### src/rtl/mult_div_unit_pkg.sv
// Shared opcodes, FSM state types and helpers for the HI/LO multiply/divide unit.
package mult_div_unit_pkg;

  localparam logic [3:0] MDU_MULT  = 4'd1;
  localparam logic [3:0] MDU_MULTU = 4'd2;
  localparam logic [3:0] MDU_DIV   = 4'd3;
  localparam logic [3:0] MDU_DIVU  = 4'd4;
  localparam logic [3:0] MDU_MTHI  = 4'd5;
  localparam logic [3:0] MDU_MTLO  = 4'd6;
  localparam logic [3:0] MDU_MADD  = 4'd7;
  localparam logic [3:0] MDU_MADDU = 4'd8;
  localparam logic [3:0] MDU_MSUB  = 4'd9;
  localparam logic [3:0] MDU_MSUBU = 4'd10;

  // 32 shift/subtract iterations plus one sign-fix cycle.
  localparam int MDU_DIV_CYCLES = 33;

  typedef enum logic [1:0] {ST_IDLE, ST_MUL, ST_DIV, ST_FIX} mdu_state_e;
  typedef enum logic [1:0] {DC_IDLE, DC_ITER, DC_FIX} div_state_e;

  function automatic logic [31:0] mag32(input logic [31:0] x, input logic is_signed);
    return (is_signed && x[31]) ? (32'd0 - x) : x;
  endfunction

endpackage

### src/rtl/mult_div_unit_div_core.sv
// Radix-2 restoring divider: 32 iterations on magnitudes, then one sign-fix cycle.
module mdu_div_core
  import mult_div_unit_pkg::*;
(
  input  logic        clk,
  input  logic        reset,
  input  logic        go,
  input  logic        sign,
  input  logic [31:0] dividend,
  input  logic [31:0] divisor,
  output logic        done,
  output logic [31:0] quot,
  output logic [31:0] rem
);
  div_state_e  state_reg, state_next;
  logic [4:0]  iter_reg;
  logic [31:0] rem_reg, quo_reg, dsr_reg;
  logic        q_neg_reg, r_neg_reg;
  logic [32:0] shifted, diff;

  always_comb begin
    shifted = {rem_reg, quo_reg[31]};
    diff    = shifted - {1'b0, dsr_reg};
  end

  always_comb begin
    state_next = state_reg;
    case (state_reg)
      DC_IDLE: if (go) state_next = DC_ITER;
      DC_ITER: if (iter_reg == 5'd31) state_next = DC_FIX;
      DC_FIX:  state_next = DC_IDLE;
      default: state_next = DC_IDLE;
    endcase
  end

  always_ff @(posedge clk) begin
    if (reset) begin
      state_reg <= DC_IDLE;
      iter_reg  <= '0;
      rem_reg   <= '0;
      quo_reg   <= '0;
      dsr_reg   <= '0;
      q_neg_reg <= 1'b0;
      r_neg_reg <= 1'b0;
    end else begin
      state_reg <= state_next;
      if (state_reg == DC_IDLE && go) begin
        iter_reg  <= '0;
        rem_reg   <= '0;
        quo_reg   <= mag32(dividend, sign);
        dsr_reg   <= mag32(divisor, sign);
        q_neg_reg <= sign && (dividend[31] ^ divisor[31]);
        r_neg_reg <= sign && dividend[31];
      end else if (state_reg == DC_ITER) begin
        iter_reg <= iter_reg + 5'd1;
        // Restore by keeping the shifted value when the trial subtract borrows.
        rem_reg  <= diff[32] ? shifted[31:0] : diff[31:0];
        quo_reg  <= {quo_reg[30:0], ~diff[32]};
      end
    end
  end

  assign done = (state_reg == DC_FIX);
  assign quot = q_neg_reg ? (32'd0 - quo_reg) : quo_reg;
  assign rem  = r_neg_reg ? (32'd0 - rem_reg) : rem_reg;

endmodule

### src/rtl/mult_div_unit.sv
// Multi-cycle HI/LO multiply/divide unit; MDU_MADD_EN adds multiply-accumulate ops.
module mult_div_unit
  import mult_div_unit_pkg::*;
#(
  parameter int MULT_CYCLES = 5
) (
  input  logic        clk,
  input  logic        reset,
  input  logic [31:0] A,
  input  logic [31:0] B,
  input  logic [3:0]  MDUOp,
  input  logic        Start,
  output logic        Busy,
  output logic [31:0] HI,
  output logic [31:0] LO
);
  mdu_state_e  state_reg, state_next;
  logic [31:0] count_reg, count_next;
  logic [31:0] hi_reg, lo_reg, a_reg, b_reg;
  logic        sign_reg, dbz_reg;
  logic        accept, is_mul, is_div, op_sign, mul_commit, div_commit;
  logic [63:0] a_ext, b_ext, product, mul_result;
  logic        div_done;
  logic [31:0] div_quot, div_rem;
`ifdef MDU_MADD_EN
  logic        op_acc, op_sub, acc_en_reg, sub_reg;
  logic [63:0] acc_reg;
`endif

  always_comb begin
    is_mul  = 1'b0;
    is_div  = 1'b0;
    op_sign = 1'b0;
`ifdef MDU_MADD_EN
    op_acc  = 1'b0;
    op_sub  = 1'b0;
`endif
    case (MDUOp)
      MDU_MULT:  begin is_mul = 1'b1; op_sign = 1'b1; end
      MDU_MULTU: is_mul = 1'b1;
      MDU_DIV:   begin is_div = 1'b1; op_sign = 1'b1; end
      MDU_DIVU:  is_div = 1'b1;
`ifdef MDU_MADD_EN
      MDU_MADD:  begin is_mul = 1'b1; op_sign = 1'b1; op_acc = 1'b1; end
      MDU_MADDU: begin is_mul = 1'b1; op_acc = 1'b1; end
      MDU_MSUB:  begin is_mul = 1'b1; op_sign = 1'b1; op_acc = 1'b1; op_sub = 1'b1; end
      MDU_MSUBU: begin is_mul = 1'b1; op_acc = 1'b1; op_sub = 1'b1; end
`endif
      default: ;
    endcase
  end

  assign accept = Start && (state_reg == ST_IDLE);

  always_comb begin
    state_next = state_reg;
    count_next = count_reg;
    mul_commit = 1'b0;
    div_commit = 1'b0;
    case (state_reg)
      ST_IDLE: begin
        count_next = '0;
        if (accept && is_mul)      state_next = ST_MUL;
        else if (accept && is_div) state_next = ST_DIV;
      end
      ST_MUL: begin
        if (count_reg == 32'(MULT_CYCLES - 1)) begin
          state_next = ST_IDLE;
          count_next = '0;
          mul_commit = 1'b1;
        end else begin
          count_next = count_reg + 32'd1;
        end
      end
      ST_DIV: begin
        if (count_reg == 32'(MDU_DIV_CYCLES - 2)) begin
          state_next = ST_FIX;
          count_next = '0;
        end else begin
          count_next = count_reg + 32'd1;
        end
      end
      ST_FIX: begin
        state_next = ST_IDLE;
        div_commit = div_done;
      end
      default: state_next = ST_IDLE;
    endcase
  end

  // Sign- or zero-extend to 64 bits so one multiplier serves both signednesses.
  always_comb begin
    a_ext   = sign_reg ? {{32{a_reg[31]}}, a_reg} : {32'd0, a_reg};
    b_ext   = sign_reg ? {{32{b_reg[31]}}, b_reg} : {32'd0, b_reg};
    product = a_ext * b_ext;
`ifdef MDU_MADD_EN
    if (acc_en_reg) mul_result = sub_reg ? (acc_reg - product) : (acc_reg + product);
    else            mul_result = product;
`else
    mul_result = product;
`endif
  end

  mdu_div_core u_div_core (
    .clk      (clk),
    .reset    (reset),
    .go       (accept && is_div),
    .sign     (op_sign),
    .dividend (A),
    .divisor  (B),
    .done     (div_done),
    .quot     (div_quot),
    .rem      (div_rem)
  );

  always_ff @(posedge clk) begin
    if (reset) begin
      state_reg  <= ST_IDLE;
      count_reg  <= '0;
      hi_reg     <= '0;
      lo_reg     <= '0;
      a_reg      <= '0;
      b_reg      <= '0;
      sign_reg   <= 1'b0;
      dbz_reg    <= 1'b0;
`ifdef MDU_MADD_EN
      acc_en_reg <= 1'b0;
      sub_reg    <= 1'b0;
      acc_reg    <= '0;
`endif
    end else begin
      state_reg <= state_next;
      count_reg <= count_next;
      if (accept) begin
        a_reg    <= A;
        b_reg    <= B;
        sign_reg <= op_sign;
        dbz_reg  <= (B == 32'd0);
`ifdef MDU_MADD_EN
        acc_en_reg <= op_acc;
        sub_reg    <= op_sub;
        acc_reg    <= {hi_reg, lo_reg};
`endif
        if (MDUOp == MDU_MTHI) hi_reg <= A;
        if (MDUOp == MDU_MTLO) lo_reg <= A;
      end
      if (mul_commit) {hi_reg, lo_reg} <= mul_result;
      if (div_commit && !dbz_reg) begin
        hi_reg <= div_rem;
        lo_reg <= div_quot;
      end
    end
  end

  assign Busy = (state_reg != ST_IDLE);
  assign HI   = hi_reg;
  assign LO   = lo_reg;

endmodule

### config.mk
export PLATFORM = ihp-sg13g2
export DESIGN_NAME = mult_div_unit
export DESIGN_NICKNAME = d
export VERILOG_FILES = /design/src/rtl/mult_div_unit_pkg.sv /design/src/rtl/mult_div_unit_div_core.sv /design/src/rtl/mult_div_unit.sv
export SDC_FILE = /design/constraint.sdc
export NUM_CORES = 2
export LEC_CHECK = 0
export ABC_AREA = 1
export BUFFER_PORTS_ARGS = -buffer_cell sg13g2_buf_4
export CAP_MARGIN = 20
export CORE_MARGIN = 24
export CORE_UTILIZATION = 60
export CTS_CLUSTER_SIZE = 8
export DETAILED_ROUTE_END_ITERATION = 12
export PLACE_DENSITY_LB_ADDON = 0.08
export SETUP_SLACK_MARGIN = 0.2
export SLEW_MARGIN = 10
export SYNTH_ARGS = -nofsm -noshare
export SYNTH_HDL_FRONTEND = slang
export SYNTH_SLANG_ARGS = --single-unit
### constraint.sdc
create_clock -name clk -period 8 [get_ports clk]
set_input_delay 1.6 -clock clk [delete_from_list [all_inputs] [get_ports clk]]
set_output_delay 1.6 -clock clk [all_outputs]
set_load 0.02 [all_outputs]
==> flow_metrics.env <==
export IMPL_status="finished clean"
export IMPL_rr_worst_depth=53
export IMPL_setup_slack_ns=0.962
export IMPL_grt_pass1_wl_mm=487
export IMPL_finalClockSkew_ns=0.0243
export IMPL_synth_flop_cell="dfrbpq_1"
export IMPL_ant_nets=0
export IMPL_crit_cells=53
export IMPL_yosys_area_top_type="xor2_1"
export IMPL_routed_via_density=6.15
export IMPL_max_stage_delay_ns=0.42
export IMPL_finalWirelength_mm=331
export IMPL_synth_avg_cell_area_sq_um=10.7
export IMPL_yosysUniqueCellTypes=40
export IMPL_htreeDepth=3
export IMPL_grt_usage_pct=15.9
export IMPL_synthTopCellsByCount="1972 x nand2_1, 1434 x xor2_1, 1294 x inv_1"
export IMPL_synth_most_common_cell="nand2_1"
export IMPL_well_tap_count=0
export IMPL_crit_path_start_kind="flop"
export IMPL_post_route_period_util_pct=88.0
export IMPL_layout_drive_gt1_share_pct=4.03
export IMPL_io_pins=136
export IMPL_finalCriticalPeriod_ns=7.04
export IMPL_grt_pass1_vias=69607
export IMPL_antenna_found_initial=1
export IMPL_cp_top_family="simple AND/OR/NAND/NOR gates"
export IMPL_drv_fanout=0
export IMPL_pre_cts_ws_ns=0.918
export IMPL_dp_hpwl_mm=289
export IMPL_drc=0
export IMPL_worst_pin_slew_ns=0.863
export IMPL_max_clock_path_buffers=3
export IMPL_r2r_end="HI[28]$_SDFFE_PP0P_"
export IMPL_hold_viol=0
export IMPL_crit_buf_inv=6
export IMPL_fmax_mhz=142
export IMPL_finalMaxSlewViolations=0
export IMPL_clock_sinks=269
export IMPL_crit_type="flop to flop"
export IMPL_crit_path_start="sign_reg$_SDFFE_PP0P_"
export IMPL_start_util_pct=60.7
export IMPL_rows=121
export IMPL_required_ns=8.16
export IMPL_rsz0062_at_grt="false"
export IMPL_grt_max_degree=9
export IMPL_synth_seq_cells=269
export IMPL_overflow=0
export IMPL_core_area_sq_um=211000
export IMPL_vdd_ir_drop_max_mv=22.8
export IMPL_cts_tree="done"
export IMPL_endpoint="HI[28]$_SDFFE_PP0P_"
export IMPL_die_area_sq_um=261000
export IMPL_drtIter0Drc=5155
export IMPL_setup_tns_final_ns=0
export IMPL_final_core_util_pct=61.6
export IMPL_seq_area_frac_synth_pct=10.3
export IMPL_synth_top_area_share_pct=16.2
export IMPL_worstPathArrival_ns=7.19
export IMPL_crit_top_cell="nand2_2"
export IMPL_syn_cell_area_sq_um=128000
export IMPL_leakage_nw=5530
export IMPL_worst_r2r_setup_slack_ns=0.96
export IMPL_synth_area_top_cells="xor2_1 16%, xnor2_1 15%, nand2_1 11%"
export IMPL_cts_inserted_buffers=44
export IMPL_postSynthCellCount=11986
export IMPL_relSlewSlack_pct=65.6
export IMPL_clk_pin_slew_ns=0.03
export IMPL_setup_viol=0
export IMPL_powerDensity_nw_per_um2=101
export IMPL_cap_violations=0
export IMPL_die_h_um=510
export IMPL_clk_latency_ns=0.30
export IMPL_worst_hold_path_type="flop to flop"
export IMPL_wl_per_cell_um=27.0
export IMPL_gp_congestion=0.558
export IMPL_syn_to_final_growth_pct=1.43
export IMPL_root_buffer="buf_16"
export IMPL_fin_nets=12297
export IMPL_ys_warn_count=1
export IMPL_cpMaxStageDelayCell="nor2_1"
export IMPL_fill_cells=12407
export IMPL_via_count=75262
export IMPL_r2r_start="sign_reg$_SDFFE_PP0P_"
export IMPL_crit_path_end_kind="flop"
export IMPL_crit_fanout=8
export IMPL_dr_pass1_iters=5
export IMPL_io_buffers=135
export IMPL_die_x_um=510
## layer usage
metal / global-route usage (%) / wire length, um / up-vias
Metal5: 0.0636 / 737 / -
Metal4: 1.98 / 34000 / 59
Metal3: 24.0 / 136000 / 3521
Metal2: 39.0 / 160000 / 34167
Metal1: - / - / 37515
## cell type report
class,count,area (sq um),share of cell area (%)
Multi-Input combinational cell,9681,99800,76.7
Sequential cell,269,13200,10.1
Inverter,1324,7290,5.60
Timing Repair Buffer,637,5640,4.34
Clock buffer,51,2270,1.74
Tie cell,269,1950,1.50
Clock inverter,2,16.3,0.0125
Antenna cell,1,5.44,0.00418
## through the flow
stage               cells  area, sq um  power, mW  hold slack, ns
finish              12234       130000       13.2           0.305
global route        12233       130000       14.2           0.319
global placement    12180       128000       11.5           0.281
CTS                 12233       130000       13.1           0.306
detailed placement  12180       128000       11.6           0.289
floorplan           12254       130000       9.86           0.264
## worst reg2reg max path, delay by kind of cell, from the launching register on
family                 cells  stage delay (ns)
AO/OA/AOI/OAI              5             0.64
XOR/XNOR                  11             1.88
buffers and inverters      6             0.63
flip-flops                 1             0.40
AND/OR/NAND/NOR           31             3.34
## timing repair
| action | CTS | global route |
|---|---|---|
| setup buffers | 0 | 0 |
| hold endpoints to repair | 0 | 0 |
| hold buffers | 0 | 0 |
| endpoints found under the setup margin | 0 | 1 |
| gates resized for setup | 0 | 2 |
## report_power, final
group | total (mW) | internal (mW) | switching (mW)
sequential | 2.04 | 1.92 | 0.114
clock | 1.40 | 0.910 | 0.485
combinational | 9.77 | 3.83 | 5.94
total | 13.2 | 6.66 | 6.54
## cells by family (layout without fill, tap and decap cells)
logic type | after synthesis | in the layout | synth area share (%)
buf+inv | 2035 | 2014 | 12.0
simple gates | 4735 | 4735 | 29.8
compound gates | 2215 | 2215 | 17.1
other cells | 1 | 270 | 0.00566
flops | 269 | 269 | 10.3
xor+xnor | 2727 | 2727 | 30.8
mux | 4 | 4 | 0.0566
## worst min path at each step
stage / start / end / slack, ns / depth (start not counted)
floorplan: count_reg[21]$_SDFFE_PP0P_ / count_reg[21]$_SDFFE_PP0P_ / 0.26 / 2
global placement: count_reg[21]$_SDFFE_PP0P_ / count_reg[21]$_SDFFE_PP0P_ / 0.28 / 2
detailed placement: count_reg[21]$_SDFFE_PP0P_ / count_reg[21]$_SDFFE_PP0P_ / 0.29 / 2
CTS: count_reg[21]$_SDFFE_PP0P_ / count_reg[21]$_SDFFE_PP0P_ / 0.31 / 2
global route: HI[1]$_SDFFE_PP0P_ / HI[1]$_SDFFE_PP0P_ / 0.32 / 2
finish: count_reg[21]$_SDFFE_PP0P_ / count_reg[21]$_SDFFE_PP0P_ / 0.30 / 2
## cells in the final DEF, fill, tap and decap left out, drive strengths merged, types with 359 or more instances in the layout
| cell | count |
|---|---|
| inv | 1326 |
| a21oi | 1111 |
| xnor2 | 1293 |
| a21o | 422 |
| xor2 | 1434 |
| nand2 | 2179 |
| and2 | 359 |
| nand3 | 360 |
| buf | 688 |
| o21ai | 567 |
| nor2 | 1047 |
Power figures use the tool's default switching activity.
